This run uses the IHP SG13G2 PDK with a modified .lib file. The gates' delay, capacitance and power values were changed, so the results differ from those of the original IHP SG13G2. The other PDK files (.lef, .gds, wire RC) are unchanged.

`src/rtl/ram_stream_reader.sv`:
```
// ram_stream_reader
//   Read-side sequencer for the FFT sample RAM. A start pulse launches one frame:
//   N reads are issued on the RAM read port (1-cycle registered read latency) and the
//   returned words are streamed out over valid/ready through a 2-entry buffer.
//   Read addresses are optionally bit-reversed.
//
// Ports
//   clk        rising-edge clock
//   rst        asynchronous active-low reset
//   i_start    start one frame (only honoured in IDLE)
//   o_busy     frame in progress (RUN or DRAIN)
//   o_done     one-cycle pulse after the final beat is accepted
//   o_rd_en    RAM read enable
//   o_rd_addr  RAM read address
//   i_rd_data  RAM read data, valid the cycle after o_rd_en
//   o_data     stream data (buffer head)
//   o_valid    stream valid
//   i_ready    stream ready
//   o_last     marks beat N-1
module ram_stream_reader #(
    parameter int N       = 8,
    parameter int I       = 4,
    parameter int F       = 4,
    parameter bit BIT_REV = 1'b1,
    localparam int AW     = $clog2(N),
    localparam int W      = I + F
) (
    input  logic          clk,
    input  logic          rst,
    input  logic          i_start,
    output logic          o_busy,
    output logic          o_done,
    output logic          o_rd_en,
    output logic [AW-1:0] o_rd_addr,
    input  logic [W-1:0]  i_rd_data,
    output logic [W-1:0]  o_data,
    output logic          o_valid,
    input  logic          i_ready,
    output logic          o_last
);

    localparam logic [1:0] S_IDLE  = 2'd0;
    localparam logic [1:0] S_RUN   = 2'd1;
    localparam logic [1:0] S_DRAIN = 2'd2;

    localparam logic [AW-1:0] LAST_IDX = AW'(N - 1);

    logic [1:0]    state;
    logic [AW-1:0] k;         // issue counter
    logic [AW-1:0] beat;      // accepted-beat counter
    logic [1:0]    occ;       // buffer entries held
    logic          inflight;  // read issued on the previous edge, data arrives now
    logic [W-1:0]  buf0;      // head
    logic [W-1:0]  buf1;      // tail (only used when occ == 2)
    logic          done_q;

    logic          pop;
    logic [2:0]    credit;
    logic          rd_en;
    logic          last_beat;
    logic          frame_end;

    function automatic logic [AW-1:0] addr_map(input logic [AW-1:0] a);
        logic [AW-1:0] r;
        for (int i = 0; i < AW; i++) r[i] = a[AW-1-i];
        return BIT_REV ? r : a;
    endfunction

    assign pop       = (occ != 2'd0) && i_ready;
    // Slots committed after this edge: buffered + arriving - leaving. Issue only if
    // that leaves room for the word this read will return next cycle.
    assign credit    = 3'(occ) + 3'(inflight) - 3'(pop);
    assign rd_en     = (state == S_RUN) && (credit < 3'd2);
    assign last_beat = (occ != 2'd0) && (beat == LAST_IDX);
    assign frame_end = (state == S_DRAIN) && pop && last_beat;

    // FSM and counters
    always_ff @(posedge clk or negedge rst) begin
        if (!rst) begin
            state    <= S_IDLE;
            k        <= '0;
            beat     <= '0;
            inflight <= 1'b0;
            done_q   <= 1'b0;
        end else begin
            inflight <= rd_en;
            done_q   <= frame_end;

            case (state)
                S_IDLE:  if (i_start) state <= S_RUN;
                S_RUN:   if (rd_en && k == LAST_IDX) state <= S_DRAIN;
                S_DRAIN: if (frame_end) state <= S_IDLE;
                default: state <= S_IDLE;
            endcase

            // k parks on N-1 through DRAIN so the address holds, then wraps at frame end.
            if (rd_en && k != LAST_IDX)
                k <= k + 1'b1;
            else if (frame_end)
                k <= '0;

            if (pop)
                beat <= (beat == LAST_IDX) ? '0 : beat + 1'b1;
        end
    end

    // 2-entry buffer: head in buf0, pop shifts tail forward.
    always_ff @(posedge clk or negedge rst) begin
        if (!rst) begin
            occ  <= 2'd0;
            buf0 <= '0;
            buf1 <= '0;
        end else begin
            case ({inflight, pop})
                2'b10: begin
                    if (occ == 2'd0) buf0 <= i_rd_data;
                    else             buf1 <= i_rd_data;
                    occ <= occ + 2'd1;
                end
                2'b01: begin
                    buf0 <= buf1;
                    occ  <= occ - 2'd1;
                end
                2'b11: begin
                    if (occ == 2'd1) begin
                        buf0 <= i_rd_data;
                    end else begin
                        buf0 <= buf1;
                        buf1 <= i_rd_data;
                    end
                end
                default: ;
            endcase
        end
    end

    assign o_busy    = (state != S_IDLE);
    assign o_done    = done_q;
    assign o_rd_en   = rd_en;
    assign o_rd_addr = addr_map(k);
    assign o_data    = buf0;
    assign o_valid   = (occ != 2'd0);
    assign o_last    = last_beat;

endmodule

```
`config.mk`:
```
export PLATFORM = ihp-sg13g2
export DESIGN_NAME = ram_stream_reader
export DESIGN_NICKNAME = d
export VERILOG_FILES = /design/src/rtl/ram_stream_reader.sv
export SDC_FILE = /design/constraint.sdc
export NUM_CORES = 1
export LEC_CHECK = 0
export ABC_AREA = 1
export BUFFER_PORTS_ARGS = -buffer_cell sg13g2_buf_2
export CORE_UTILIZATION = 58
export CTS_CLUSTER_DIAMETER = 200
export DETAILED_ROUTE_END_ITERATION = 6
export LIB_FILES = /design/modified/sg13g2_stdcell_typ_1p20V_25C.lib
export PLACE_DENSITY_LB_ADDON = 0.08
export SLEW_MARGIN = 25
export SYNTH_ARGS = -nofsm -noshare
export SYNTH_HDL_FRONTEND = slang
export SYNTH_SLANG_ARGS = --single-unit
```
`constraint.sdc`:
```
create_clock -name clk -period 2 [get_ports clk]
set_clock_uncertainty 0.15 [all_clocks]
set_input_delay 0 -clock clk [delete_from_list [all_inputs] [get_ports clk]]
set_output_delay 0 -clock clk [all_outputs]
set_load 0.01 [all_outputs]
```
`ihp-sg13g2_excerpts/config.mk`:
```
# Some lines of ihp-sg13g2/config.mk
# A value set with ?= is a default, which the design's own settings replace.
export DONT_USE_CELLS += \
sg13g2_lgcp_1 \
sg13g2_sighold \
sg13g2_slgcp_1 \
sg13g2_dfrbp_2
export MIN_ROUTING_LAYER    ?= Metal2
export MAX_ROUTING_LAYER    ?= Metal5
```
`ihp-sg13g2_excerpts/tech.lef`:
```
# Some lines of ihp-sg13g2/lef/sg13g2_tech.lef
LAYER Metal2
  TYPE ROUTING ;
  DIRECTION VERTICAL ;
  PITCH 0.48 ;
  WIDTH 0.20 ;
END Metal2
LAYER Metal3
  TYPE ROUTING ;
  DIRECTION HORIZONTAL ;
  PITCH 0.42 ;
  WIDTH 0.20 ;
END Metal3
LAYER Metal4
  TYPE ROUTING ;
  DIRECTION VERTICAL ;
  PITCH 0.48 ;
  WIDTH 0.20 ;
END Metal4
LAYER Metal5
  TYPE ROUTING ;
  DIRECTION HORIZONTAL ;
  PITCH 0.42 ;
  WIDTH 0.20 ;
END Metal5
# Some lines of ihp-sg13g2/lef/sg13g2_stdcell.lef
SITE CoreSite
  CLASS CORE ;
  SIZE 0.48 BY 3.78 ;
END CoreSite
```
`ihp-sg13g2_excerpts/setRC.tcl`:
```
# Some lines of ihp-sg13g2/setRC.tcl
# Resistance in kohm and capacitance in pF, per um of wire. Final timing uses extracted values instead.
set_layer_rc -layer Metal2 -resistance 2.53519E-03 -capacitance 1.69121E-04
set_layer_rc -layer Metal3 -resistance 1.54329E-03 -capacitance 1.82832E-04
set_layer_rc -layer Metal4 -resistance 6.31424E-04 -capacitance 1.66454E-04
set_layer_rc -layer Metal5 -resistance 6.84051E-04 -capacitance 8.57431E-05
set_wire_rc -signal -resistance 2.07259E-03 -capacitance 1.73072E-04
set_wire_rc -clock -resistance 2.48603E-03 -capacitance 1.44812E-04
```
`ihp-sg13g2_excerpts/modified/cells.lib`:
```
/* modified .lib: these are not the original PDK's values */
/* Excerpt of the modified library that the flow read. Cells: for some kinds of gate, the type with
   the most total area after synthesis of the first run. Some cells of the worst setup path after
   layout of the first run are included. Some of that path's arcs have their delay table, with only
   the index points near the path's slews and loads. Of an arc's conditions, only those that set its
   delay on the path are kept. Further tables are examples, with their first few index points only.
   Other cells, attributes and tables are omitted. */
/* /design/modified/sg13g2_stdcell_typ_1p20V_25C.lib (modified) */
library (sg13g2_stdcell_typ_1p20V_25C) {
  delay_model : table_lookup;
  capacitive_load_unit (1,pf);
  leakage_power_unit : "1pW";
  time_unit : "1ns";
  voltage_unit : "1V";
  nom_voltage : 1.2;
  power_lut_template (POWER_7x7ds1) {
    variable_1 : input_transition_time;
    variable_2 : total_output_net_capacitance;
  }
  lu_table_template (TIMING_DELAY_7x7ds1) {
    variable_1 : input_net_transition;
    variable_2 : total_output_net_capacitance;
  }
  power_lut_template (passive_POWER_7x1ds1) {
    variable_1 : input_transition_time;
  }
  cell (sg13g2_a22oi_1) {
    area : 10.8486;
    cell_leakage_power : 143.031;
    pin (Y) {
      direction : "output";
      function : "!((A1*A2)+(B1*B2))";
      timing () {
        related_pin : "A1";
        timing_sense : negative_unate;
        timing_type : combinational;
        cell_rise (TIMING_DELAY_7x7ds1) {
          index_1 ("0.0186, 0.0966");
          index_2 ("0.001, 0.0234, 0.039");
          values ( \
            "0.0492085, 0.16885, 0.250924", \
            "0.0746455, 0.199159, 0.281572" \
          );
        }
      }
    }
    pin (A1) {
      direction : "input";
      capacitance : 0.00325879;
    }
    pin (A2) {
      direction : "input";
      capacitance : 0.00325047;
    }
    pin (B1) {
      direction : "input";
      capacitance : 0.00318976;
    }
    pin (B2) {
      direction : "input";
      capacitance : 0.00316616;
    }
  }
  cell (sg13g2_and2_1) {
    area : 9.072;
    cell_leakage_power : 121.097;
    pin (X) {
      direction : "output";
      function : "(A*B)";
      timing () {
        related_pin : "A";
        timing_sense : positive_unate;
        timing_type : combinational;
        cell_rise (TIMING_DELAY_7x7ds1) {
          index_1 ("0.0186, 0.0966");
          index_2 ("0.001, 0.0234");
          values ( \
            "0.0841978, 0.171554", \
            "0.125079, 0.213671" \
          );
        }
      }
    }
    pin (A) {
      direction : "input";
      capacitance : 0.00254256;
    }
    pin (B) {
      direction : "input";
      capacitance : 0.00253612;
    }
  }
  cell (sg13g2_buf_1) {
    area : 7.2576;
    pin (X) {
      direction : "output";
      function : "A";
      timing () {
        related_pin : "A";
        timing_sense : positive_unate;
        timing_type : combinational;
        cell_rise (TIMING_DELAY_7x7ds1) {
          index_1 ("0.0186, 0.0966, 0.174, 0.3294");
          index_2 ("0.0234, 0.039, 0.0648");
          values ( \
            "0.152216, 0.209736, 0.304681", \
            "0.196981, 0.254595, 0.349391", \
            "0.225428, 0.282933, 0.377888", \
            "0.267569, 0.324966, 0.419492" \
          );
        }
      }
    }
    pin (A) {
      direction : "input";
      capacitance : 0.00199178;
    }
  }
  cell (sg13g2_buf_8) {
    area : 23.5872;
    cell_leakage_power : 623.421;
    pin (X) {
      direction : "output";
      function : "A";
    }
    pin (A) {
      direction : "input";
      capacitance : 0.00753789;
    }
  }
  cell (sg13g2_dfrbpq_1) {
    area : 48.9888;
    cell_leakage_power : 439.044;
    pin (Q) {
      direction : "output";
      function : "IQ";
      timing () {
        related_pin : "CLK";
        timing_sense : non_unate;
        timing_type : rising_edge;
        cell_rise (TIMING_DELAY_7x7ds1) {
          index_1 ("0.0966, 0.174, 0.3294");
          index_2 ("0.001, 0.0234");
          values ( \
            "0.240415, 0.32203", \
            "0.272244, 0.35371", \
            "0.319924, 0.401362" \
          );
        }
      }
    }
    pin (CLK) {
      direction : "input";
      capacitance : 0.00288047;
      internal_power () {
        rise_power (passive_POWER_7x1ds1) {
          index_1 ("0.0186, 0.0966");
          values ( \
            "0.00718042, 0.00692933" \
          );
        }
      }
    }
    pin (D) {
      direction : "input";
      capacitance : 0.0014764;
    }
    pin (RESET_B) {
      direction : "input";
      capacitance : 0.00529013;
    }
    ff (IQ,IQN) {
      clear : "RESET_B'";
      clocked_on : "CLK";
      next_state : "D";
    }
  }
  cell (sg13g2_inv_1) {
    area : 5.4432;
    cell_leakage_power : 51.6626;
    pin (Y) {
      direction : "output";
      function : "!(A)";
      timing () {
        related_pin : "A";
        timing_sense : negative_unate;
        timing_type : combinational;
        cell_rise (TIMING_DELAY_7x7ds1) {
          index_1 ("0.0186, 0.0966");
          index_2 ("0.001, 0.0234, 0.039");
          values ( \
            "0.0156292, 0.0645216, 0.0973841", \
            "0.0302734, 0.096808, 0.13098" \
          );
        }
      }
      internal_power () {
        related_pin : "A";
        rise_power (POWER_7x7ds1) {
          index_1 ("0.0186, 0.0966, 0.174");
          index_2 ("0.001, 0.0234");
          values ( \
            "0.00118433, 0.00152297", \
            "0.00118398, 0.00133446", \
            "0.00132709, 0.00129102" \
          );
        }
      }
    }
    pin (A) {
      direction : "input";
      capacitance : 0.0031542;
    }
  }
  cell (sg13g2_mux2_1) {
    area : 18.144;
    cell_leakage_power : 251.266;
    pin (X) {
      direction : "output";
      function : "(!S*A0)+(S*A1)";
      timing () {
        related_pin : "A0";
        timing_sense : positive_unate;
        timing_type : combinational;
        cell_rise (TIMING_DELAY_7x7ds1) {
          index_1 ("0.0186, 0.0966");
          index_2 ("0.001, 0.0234");
          values ( \
            "0.0699862, 0.132546", \
            "0.101446, 0.1643" \
          );
        }
      }
    }
    pin (A0) {
      direction : "input";
      capacitance : 0.00322544;
    }
    pin (A1) {
      direction : "input";
      capacitance : 0.00334615;
    }
    pin (S) {
      direction : "input";
      capacitance : 0.00585836;
    }
  }
  cell (sg13g2_nand2_1) {
    area : 7.2576;
    cell_leakage_power : 92.62;
    pin (Y) {
      direction : "output";
      function : "!(A*B)";
      timing () {
        related_pin : "A";
        timing_sense : negative_unate;
        timing_type : combinational;
        cell_fall (TIMING_DELAY_7x7ds1) {
          index_1 ("0.174, 0.3294");
          index_2 ("0.001, 0.0234");
          values ( \
            "0.0611686, 0.187114", \
            "0.0775006, 0.239154" \
          );
        }
      }
      internal_power () {
        related_pin : "B";
        rise_power (POWER_7x7ds1) {
          index_1 ("0.0186, 0.0966, 0.174");
          index_2 ("0.001, 0.0234, 0.039");
          values ( \
            "0.00140025, 0.00150616, 0.00148844", \
            "0.00129074, 0.00140844, 0.00141217", \
            "0.00137425, 0.00136417, 0.00139081" \
          );
        }
      }
    }
    pin (A) {
      direction : "input";
      capacitance : 0.00271277;
    }
    pin (B) {
      direction : "input";
      capacitance : 0.00279943;
    }
  }
  cell (sg13g2_nand3b_1) {
    area : 12.7008;
    pin (Y) {
      direction : "output";
      function : "!(!A_N*B*C)";
      timing () {
        related_pin : "C";
        timing_sense : negative_unate;
        timing_type : combinational;
        cell_fall (TIMING_DELAY_7x7ds1) {
          index_1 ("0.0966, 0.174");
          index_2 ("0.001, 0.0234");
          values ( \
            "0.0792562, 0.211064", \
            "0.0947949, 0.235316" \
          );
        }
      }
    }
    pin (A_N) {
      direction : "input";
      capacitance : 0.00208921;
    }
    pin (B) {
      direction : "input";
      capacitance : 0.0027947;
    }
    pin (C) {
      direction : "input";
      capacitance : 0.00281045;
    }
  }
  cell (sg13g2_nor2_1) {
    area : 7.2576;
    cell_leakage_power : 45.6079;
    pin (Y) {
      direction : "output";
      function : "!(A+B)";
      timing () {
        related_pin : "A";
        timing_sense : negative_unate;
        timing_type : combinational;
        cell_rise (TIMING_DELAY_7x7ds1) {
          index_1 ("0.0186, 0.0966");
          index_2 ("0.001, 0.0234, 0.039");
          values ( \
            "0.0364947, 0.150438, 0.228546", \
            "0.0570812, 0.177515, 0.255885" \
          );
        }
      }
    }
    pin (A) {
      direction : "input";
      capacitance : 0.00337515;
    }
    pin (B) {
      direction : "input";
      capacitance : 0.00324016;
    }
  }
  cell (sg13g2_o21ai_1) {
    area : 9.072;
    cell_leakage_power : 132.972;
    pin (Y) {
      direction : "output";
      function : "!((A1+A2)*B1)";
      timing () {
        related_pin : "B1";
        timing_sense : negative_unate;
        timing_type : combinational;
        when : "(!A1 * A2)";
        cell_rise (TIMING_DELAY_7x7ds1) {
          index_1 ("0.0186, 0.0966, 0.174, 0.3294");
          index_2 ("0.001, 0.0234, 0.039");
          values ( \
            "0.0366958, 0.145408, 0.218611", \
            "0.0699888, 0.206158, 0.280953", \
            "0.0875172, 0.25683, 0.337751", \
            "0.11236, 0.338206, 0.436705" \
          );
        }
      }
    }
    pin (A1) {
      direction : "input";
      capacitance : 0.00323669;
    }
    pin (A2) {
      direction : "input";
      capacitance : 0.00320698;
    }
    pin (B1) {
      direction : "input";
      capacitance : 0.00308124;
    }
  }
  cell (sg13g2_xnor2_1) {
    area : 14.5152;
    cell_leakage_power : 212.296;
    pin (Y) {
      direction : "output";
      function : "!(A^B)";
      timing () {
        related_pin : "A";
        timing_sense : non_unate;
        timing_type : combinational;
        cell_rise (TIMING_DELAY_7x7ds1) {
          index_1 ("0.0186, 0.0966, 0.174");
          index_2 ("0.001, 0.0234");
          values ( \
            "0.0489565, 0.167773", \
            "0.073744, 0.196725", \
            "0.0891425, 0.22173" \
          );
        }
      }
    }
    pin (A) {
      direction : "input";
      capacitance : 0.00528448;
    }
    pin (B) {
      direction : "input";
      capacitance : 0.00478301;
    }
  }
}
```
Results with the modified .lib:
Cells and area after synthesis of the first run, for the excerpt's cell types.
Instances and area: dfrbpq_1 (number 28, area of all instances 1371.7 um^2); nand2_1 (number 26, area of all instances 188.7 um^2); inv_1 (number 24, area of all instances 130.6 um^2); nor2_1 (number 16, area of all instances 116.1 um^2); a22oi_1 (number 8, area of all instances 86.8 um^2); o21ai_1 (number 7, area of all instances 63.5 um^2); xnor2_1 (number 4, area of all instances 58.1 um^2); mux2_1 (number 3, area of all instances 54.4 um^2); buf_8 (number 2, area of all instances 47.2 um^2); nand3b_1 (number 2, area of all instances 25.4 um^2); and2_1 (number 1, area of all instances 9.1 um^2); types not in the excerpt (11) (number 26, area of all instances 259.5 um^2); all cells (number 147, area of all instances 2411.0 um^2).

Cell delays on the worst setup path of the routed design of the first run. Extracted parasitics: loads include the wires, and delays are computed at the effective capacitance, not at the whole load.

Kind: register to register. Clock arrival at the launching flip-flop: 0.2754 ns.

Arcs: dfrbpq_1 (arc CLK->Q, edge in and out rise->rise, wire delay to the input 0.0000 ns, input transition 0.1032 ns, fanout 4, output load 0.0210 pF, cell delay 0.3160 ns); nand3b_1 (arc C->Y, edge in and out rise->fall, wire delay to the input 0.0002 ns, input transition 0.1148 ns, fanout 4, output load 0.0155 pF, cell delay 0.1697 ns); o21ai_1 (arc B1->Y, edge in and out fall->rise, wire delay to the input 0.0001 ns, input transition 0.1448 ns, fanout 1, output load 0.0025 pF, cell delay 0.0915 ns); buf_1 (arc A->X, edge in and out rise->rise, wire delay to the input 0.0000 ns, input transition 0.0959 ns, fanout 6, output load 0.0304 pF, cell delay 0.2222 ns); buf_1 (arc A->X, edge in and out rise->rise, wire delay to the input 0.0003 ns, input transition 0.1716 ns, fanout 8, output load 0.0371 pF, cell delay 0.2749 ns); nand2_1 (arc A->Y, edge in and out rise->fall, wire delay to the input 0.0006 ns, input transition 0.2074 ns, fanout 1, output load 0.0040 pF, cell delay 0.0824 ns); o21ai_1 (arc B1->Y, edge in and out fall->rise, wire delay to the input 0.0000 ns, input transition 0.0606 ns, fanout 1, output load 0.0037 pF, cell delay 0.0694 ns).

Arrival time: 1.5026 ns. Data required time: 1.9495 ns. Slack: 0.4470 ns.

Results with the modified .lib:
==> impl_metrics.ini, run 1 <==
[placed_design]
gp_congestion = 0.489
hpwlAfterDp_mm = 2.93
place_inst = 181
io_buffers = 27

[final_layout]
final_nets = 211
final_cell_count_no_fill = 197
syn_to_final_growth_pct = 19.9
diodes = 0
drive_gt1_share_pct = 17.8
fin_util_pct = 74.9

[critical_path]
crit_required_ps = 1950
crit_type = flip-flop to flip-flop
arrival_ps = 1500
cp_max_fo = 8
end_kind = flip-flop
reg2reg_depth = 6
crit_path_start_kind = flip-flop

[drt]
drtAntennaViolNets = 0
drt_iter0_drc = 39
avgViaCountPerCell = 5.56
wl_per_cell_um = 19.3
totalWireLength_mm = 3.80
firstDrtPassIters = 4
vias = 1096
remaining_drc_errors = 0

[sta]
rsz0062_at_grt = no
hold_viol_final = 0
max_freq_ghz = 0.644
slew_viol_final = 0
worst_pin_slew_ps = 304
tns_ps = 0
fin_crit_sh_pct = 77.7
fin_crit_ps = 1550
relSlewSlack_pct = 87.9
fanout_violations = 0
setup_viol = 0

[clock_network]
clk_latency_ps = 280
cts_root_buf = buf_2
htreeDepth = 2
cts_num_sinks = 28
path_clk_slew_ps = 100
tritoncts = built
clockBufferDepth = 2
postCtsSetupBuffers = 0
cts_made_buffers = 5

[yosys]
ys_seq_area_share_pct = 56.9
synthMuxAreaShare_pct = 2.26
synth_top_area_share_pct = 56.9
synth_xor_area_share_pct = 3.01
synth-compound-area-share_pct = 8.34
yosysTopAreaCell = dfrbpq_1
synth_area_leaders = dfrbpq_1 (57%), nand2_1 (7.8%), inv_1 (5.4%)
synth.avg_cell_area_um2 = 16.4
yosys-top-cells-count = dfrbpq_1 (28), nand2_1 (26), inv_1 (24)
syn_inst = 147
mappedNetlistArea_um2 = 2410
synth_comb_area_leader = simple AND/OR/NAND/NOR gates
synthSimpleGateAreaFrac_pct = 21.5
synth_cell_types = 22
ys.flop_type = dfrbpq_1
yosys_warnings = 1
yosysMostFrequentCell = dfrbpq_1
synth_nets = 159
ys_ff_latch = 28

[power_and_ir_drop]
p_leak_nw = 64.3
p_total_mw = 1.57
peakVddDrop_uv = 5070
cellPowerDensity_nw_per_um2 = 541

[die]
die-area_um2 = 9900
coreArea_um2 = 3860
start_util_pct = 62.5
num_io_pins = 28
num_rows = 16
dieHeight_um = 99.5
tap_cells = 0
fp.dieW_um = 99.5

[worst_hold_path]
hp-class = flip-flop to flip-flop
holdPathStages = 2

[job]
drv_cap = 0

[global_route]
globalRoute.totalOverflow = 0
grt_pass1_vias = 1127
antenna_found_initial = 0
grt_pass1_wl_mm = 6.23
grt_usage_pct = 5.82
grt_max_degree = 9

[run_status]
status = complete, no violations
metal layers:
| layer | wire length [µm] | GRT usage (%) | vias up |
|---|---|---|---|
| Metal2 | 2030 | 14.9 | 480 |
| Metal1 | - | - | 590 |
| Metal5 | 0 | 0 | - |
| Metal3 | 1640 | 9.04 | 26 |
| Metal4 | 128 | 0 | 0 |
layout by cell type (no fill, tap or decap), types with 6 or more instances in the layout:
cell type      synthesis  layout
buf_2                  0      32
dfrbpq_1              28      28
nand2_1               26      26
inv_1                 24      24
nor2_1                16      16
dlygate4sd3_1          0      11
buf_1                  0      10
nand3_1                8       8
a22oi_1                8       8
o21ai_1                7       7
nor2b_1                6       6
critical path: stages (launching register included):
cell and delay [ps]:
dfrbpq_1 320, nand3b_1 170, o21ai_1 90, buf_1 220
buf_1 270, nand2_1 80, o21ai_1 70
what timing repair did:
item / in CTS / in global routing
resized for setup: 0 / 0
hold buffers: 11 / 0
hold endpoints to repair: 26 / 0
where the power goes:
group          internal (mW)  total [mW]  switching, mW
logic                  0.235       0.619          0.384
clock network         0.0331       0.140          0.107
registers              0.719       0.806         0.0872
path summary, 6_finish.rpt:
path | from | endpoint | slack [ps]
max reg2reg | inflight | buf1[6] | 450
min | o_data[6] | o_data[6] | 200
min in group asynchronous | rst | o_data[1] | 350
max | inflight | buf1[6] | 450
max in group asynchronous | rst | buf1[6] | 930
min reg2reg | o_data[6] | o_data[6] | 200
metrics by stage:
stage	instance area (µm²)	hold slack (ps)	worst slack, ps
6_report	2890	203	447
3_5_place_dp	2670	61.4	501
2_1_floorplan	2410	-38.4	803
5_1_grt	2890	225	212
4_1_cts	2890	204	447
3_3_place_gp	2670	52.5	571
sequential cells by signal (all words and copies together), names as in the netlist:
name / cells
buf1: 8
state: 2
inflight: 1
o_data: 8
o_done: 1
k: 3
occ: 2
beat: 3
cell families (layout without fill, tap and decap cells):
group,after synthesis,count (layout)
AOI/OAI and AO/OA,20,20
and+or+nand+nor,64,64
muxes,3,3
DFF,28,28
xor gates and xnor gates,5,5
buffers and inverters,27,77
area by class of cell:
cell class / count / area (µm²)
flip-flops and latches: 28 / 1370
fillers: 171 / 969
multi-input cells: 92 / 847
repair buffers: 48 / 497
inverters: 24 / 131
clock buffers: 5 / 45.4
Note: power is estimated with default switching activity, not from simulation.
==> run 2, diff against run 1 <==
--- a/config.mk
+++ b/config.mk
@@ -7,7 +7,7 @@
 export LEC_CHECK = 0
 export ABC_AREA = 1
 export BUFFER_PORTS_ARGS = -buffer_cell sg13g2_buf_2
-export CORE_UTILIZATION = 58
+export CORE_UTILIZATION = 54
 export CTS_CLUSTER_DIAMETER = 200
 export DETAILED_ROUTE_END_ITERATION = 6
 export LIB_FILES = /design/modified/sg13g2_stdcell_typ_1p20V_25C.lib
==> constraint.sdc (replaced) <==
create_clock -name clk -period 1.5 [get_ports clk]
set_clock_uncertainty 0.15 [all_clocks]
set_input_delay 0 -clock clk [delete_from_list [all_inputs] [get_ports clk]]
set_output_delay 0 -clock clk [all_outputs]
set_load 0.01 [all_outputs]
Results with the modified .lib:
==> run 2 against run 1 <==
Compared with the run above: global-route usage shrank 0.069 points; count of clock-buffer cells in the layout is the same; cell count grew 0.51%; worst setup slack lost 300 ps; clock power grew 34%; wire length grew 2.8%; critical endpoint is now o_rd_en.
==> impl_metrics.ini, run 2 (synthesis results as in run 1) <==
[drt]
firstDrtPassIters = 4
avgViaCountPerCell = 5.35
drt_iter0_drc = 69
drtAntennaViolNets = 0
remaining_drc_errors = 0
vias = 1060
wl_per_cell_um = 19.7
totalWireLength_mm = 3.91

[critical_path]
r2r-start = occ[1]
reg2reg_depth = 6
max_stage_delay_ps = 310
cp_max_fo = 5
path_cells = nor2_2, nor2b_2, nand2_1, nand2_1, and2_1, buf_2
crit_end = o_rd_en
crit_type = flip-flop to output pin
crit_required_ps = 1350
crit_path_start_kind = flip-flop
end_kind = output pin
rrSetupSlack_ps = 200
crit_top_cell = nand2_1
reg2reg_to = k[1]
worstSetupStartpoint = occ[1]
cp_slowest_cell = dfrbpq_1
arrival_ps = 1200

[sta]
tns_ps = 0
hold-worst-slack_ps = 197
max_freq_ghz = 0.738
fin_crit_sh_pct = 90.3
fanout_violations = 0
relSlewSlack_pct = 88.1
fin_crit_ps = 1350
hold_viol_final = 0
worst_pin_slew_ps = 298
setup_viol = 0
slew_viol_final = 0
rsz0062_at_grt = no

[clock_network]
tritoncts = built
cts_made_buffers = 5
path_clk_slew_ps = 90
cts_root_buf = buf_2
clk_latency_ps = 280
clockBufferDepth = 2
htreeDepth = 2
cts_num_sinks = 28

[placed_design]
io_buffers = 27
hpwlAfterDp_mm = 3.03
place_area_um2 = 2670
gp_congestion = 0.476
place_inst = 181

[final_layout]
final_area_um2 = 2910
diodes = 0
drive_gt1_share_pct = 19.7
final_nets = 212
final_common_cell = buf_2
final_cell_count_no_fill = 198
syn_to_final_growth_pct = 20.6
final_cell_mix = buf_2 (34), dfrbpq_1 (27), nand2_1 (26)

[die]
coreArea_um2 = 4260
tap_cells = 0
dieHeight_um = 102
start_util_pct = 56.6
fp.dieW_um = 102
num_io_pins = 28
num_rows = 17
die-area_um2 = 10400

[power_and_ir_drop]
p_total_mw = 2.11
peakVddDrop_uv = 4790
p_leak_nw = 80.2
cellPowerDensity_nw_per_um2 = 726

[global_route]
antenna_found_initial = 0
grt_usage_pct = 5.75
grt_pass1_vias = 1119
grt_max_degree = 9
grt_pass1_wl_mm = 6.62
globalRoute.totalOverflow = 0

[job]
drv_cap = 0

[run_status]
status = complete, no violations

[worst_hold_path]
hp-class = flip-flop to flip-flop
## run 2: cell count changes in the layout (fill, tap and decap cells not counted)
cell,change
dfrbpq_2,+1
dfrbpq_1,-1
buf_2,+2
nor2_2,+1
nor2_1,-1
buf_1,-1
## run 2: repair_timing
item	in CTS	in global routing
hold buffers	11	0
endpoints found under the setup margin	0	6
hold endpoints to repair	28	0
setup buffers	0	1
gates resized for setup	0	4
## run 2: stage by stage
step	worst slack, ps	utilization, %
global placement	247	62.7
CTS	40.9	67.9
global route	17.8	68.3
finish	146	68.3
floorplan	303	-
detailed placement	176	62.7
## run 2: how the worst min path moves through the flow
stage,from,to,slack (ps),cells after the start
after global routing,beat[2],beat[2],220,2
after floorplan,i_rd_data[0],o_data[0],-40,2
after detailed placement,i_rd_data[0],o_data[0],60,3
after CTS,beat[2],beat[2],200,2
after global placement,i_start,state[0],50,3
final,beat[2],beat[2],200,2
## run 2: routing by layer
| layer | up-vias | wire (µm) | global-route usage, % |
|---|---|---|---|
| Metal1 | 592 | - | - |
| Metal4 | 0 | 103 | 0.282 |
| Metal3 | 23 | 1660 | 8.56 |
| Metal5 | - | 0 | 0 |
| Metal2 | 445 | 2140 | 15.1 |
## run 2: critical path: cells and delay by family, from the launching register on
| kind | cells | cell delay [ps] |
|---|---|---|
| and+or+nand+nor | 5 | 460 |
| DFF | 1 | 310 |
| buffers and inverters | 1 | 140 |
## run 2: where the power goes
group / internal, mW / switching [mW]
Clock: 0.0440 / 0.144
Sequential: 0.961 / 0.120
Combinational: 0.321 / 0.523
## run 2: final cells by class
class,count,area (µm²)
clock buffer,5,45.4
fill,213,1350
inverter,24,131
multi-input combinational,92,851
sequential,28,1370
timing repair buffer,49,508
==> run 3, diff against run 2 <==
--- a/config.mk
+++ b/config.mk
@@ -5,11 +5,10 @@
 export SDC_FILE = /design/constraint.sdc
 export NUM_CORES = 1
 export LEC_CHECK = 0
-export ABC_AREA = 1
-export BUFFER_PORTS_ARGS = -buffer_cell sg13g2_buf_2
-export CORE_UTILIZATION = 54
+export CORE_UTILIZATION = 60
 export CTS_CLUSTER_DIAMETER = 200
 export DETAILED_ROUTE_END_ITERATION = 6
+export DONT_BUFFER_PORTS = 1
 export LIB_FILES = /design/modified/sg13g2_stdcell_typ_1p20V_25C.lib
 export PLACE_DENSITY_LB_ADDON = 0.08
 export SLEW_MARGIN = 25
Results with the modified .lib:
==> run 3 against run 2 <==
Compared with the run above: worst setup slack better by 9.1 ps; final area shrank 7.7%; sequential power rose by 8%; first-iteration DRC count fell by 43%; combinational power shrank 17%; critical path depth fell by 2; via count decreased by 22%; sequential share of layout area rose by 3.9 points; critical path type is now flip-flop to flip-flop; synthesized area grew 3.0%.
==> impl_metrics.ini, run 3 <==
[critical_path]
crit_required_ps = 1500
end_kind = flip-flop
crit_path_start_kind = flip-flop
path_cells = buf_1, a21oi_1, o21ai_1, mux2_1
crit_type = flip-flop to flip-flop
max_stage_delay_ps = 360
cp_max_fo = 7
cp_slowest_cell = dfrbpq_1
cp_top_family = flip-flops
arrival_ps = 1340
timing.critical_path.buf_inv = 1

[placed_design]
io_buffers = 0
pre_cts_ws_ps = 205
gp_congestion = 0.465
hpwlAfterDp_mm = 2.52

[final_layout]
drive_gt1_share_pct = 8.21
final_common_cell = dfrbpq_1
final_nets = 148
n_fill_cell = 166
diodes = 0
final_cell_mix = dfrbpq_1 (28), mux2_1 (25), dlygate4sd3_1 (11)
syn_to_final_growth_pct = 8.11

[global_route]
grt_pass1_wl_mm = 5.62
grt_usage_pct = 5.41
grt_pass1_vias = 892
antenna_found_initial = 0
globalRoute.totalOverflow = 0
grt_max_degree = 29

[sta]
hold-worst-slack_ps = 163
fin_crit_ps = 1350
worst_pin_slew_ps = 321
fanout_violations = 0
setup_ws_ps = 155
setup_viol = 0
rsz0062_at_grt = no
slew_viol_final = 0
relSlewSlack_pct = 87.2
hold_viol_final = 0
tns_ps = 0
max_freq_ghz = 0.743
fin_crit_sh_pct = 89.7

[yosys]
ys.flop_type = dfrbpq_1
yosys-top-cells-count = dfrbpq_1 (28), mux2_1 (25), inv_1 (8)
synth.avg_cell_area_um2 = 21.8
mappedNetlistArea_um2 = 2480
yosysMostFrequentCell = dfrbpq_1
ys_seq_area_share_pct = 55.2
ys_ff_latch = 28
yosys_warnings = 1
yosysTopAreaCell = dfrbpq_1
synth_top_area_share_pct = 55.2
syn_inst = 114
synth_nets = 126
synth_area_leaders = dfrbpq_1 (55%), mux2_1 (18%), a21o_1 (3.1%)
synth_cell_types = 25

[drt]
avgViaCountPerCell = 6.20
wl_per_cell_um = 27.3
totalWireLength_mm = 3.66
vias = 831
drtAntennaViolNets = 0
drt_iter0_drc = 39
firstDrtPassIters = 4
remaining_drc_errors = 0

[die]
dieHeight_um = 99.3
fp.dieW_um = 99.3
start_util_pct = 64.3
tap_cells = 0
die-area_um2 = 9870
num_io_pins = 28
coreArea_um2 = 3860
num_rows = 16

[power_and_ir_drop]
cellPowerDensity_nw_per_um2 = 767
p_total_mw = 2.06
peakVddDrop_uv = 8020
p_leak_nw = 73.1

[clock_network]
cts_made_buffers = 5
tritoncts = built
cts_num_sinks = 28
clk_latency_ps = 280
cts_resized = 0
clockBufferDepth = 2
htreeDepth = 2
path_clk_slew_ps = 100
cts_root_buf = buf_2

[job]
drv_cap = 0

[worst_hold_path]
hp-class = input pin to flip-flop

[run_status]
status = complete, no violations
==> run 3: changes by cell type in the layout (fill, tap and decap cells not counted), moves of 8 or more <==
cell | before | now
nand2_1 | 26 | 3
nor2_1 | 15 | 2
inv_1 | 24 | 8
buf_2 | 34 | 6
mux2_1 | 3 | 25
a22oi_1 | 8 | 0
==> run 3: cell families after synthesis <==
| family | count (synthesis) | share of synthesized area, % |
|---|---|---|
| AND/OR/NAND/NOR | 26 | 10.2 |
| multiplexers | 25 | 18.3 |
| XOR/XNOR | 4 | 2.34 |
| AO/OA/AOI/OAI | 18 | 7.89 |
| flip-flops | 28 | 55.2 |
| buffers and inverters | 13 | 6.06 |
==> run 3: tightest hold or removal path, cell delays in order <==
cell,delay [ps]
dlygate4sd3_1,470
inv_1,30
a221oi_1,60
==> run 3: what timing repair did <==
action / in CTS / in global routing
hold buffers: 11 / 0
endpoints found under the hold margin: 56 / 0
setup buffers: 0 / 0
==> run 3: where the power goes <==
part,total [mW],internal [mW],switching (mW)
sequential,1.17,0.958,0.214
combinational,0.700,0.363,0.337
clock,0.187,0.0441,0.143
total,2.06,1.37,0.694
==> run 3: metal layers <==
| layer | track usage, % | vias up | wire length (µm) |
|---|---|---|---|
| Metal1 | - | 455 | - |
| Metal2 | 13.2 | 368 | 1990 |
| Metal3 | 8.93 | 8 | 1620 |
| Metal4 | 0 | 0 | 51 |
| Metal5 | 0 | - | 0 |
==> run 3: final cells by class <==
class                      instances  area [µm²]  share of cell area (%)
clock buffer                       5        45.4                    1.69
inverter                           8        43.5                    1.62
multi-input combinational         73         962                    35.8
sequential                        28        1370                    51.1
timing repair buffer              20         263                    9.80
==> run 3: worst paths after layout <==
check | start | to | slack (ps) | cells past startpoint
worst min register to register | beat[2] | beat[2] | 220 | 1
worst min-delay path | i_start | state[0] | 160 | 3
max in group asynchronous | rst | k[0] | 410 | 3
min in group asynchronous | rst | state[0] | 640 | 3
worst max register to register | occ[1] | k[0] | 150 | 4
worst max-delay path | occ[1] | k[0] | 150 | 4
==> run 3: metrics by stage <==
| step | util, % | instance area [µm²] | instances |
|---|---|---|---|
| after detailed placement | 62.8 | 2420 | 113 |
| after global routing | 69.5 | 2690 | 134 |
| after global placement | 62.8 | 2420 | 113 |
| after CTS | 68.6 | 2650 | 129 |
| after floorplan | - | 2480 | 114 |
| final | 69.5 | 2690 | 134 |
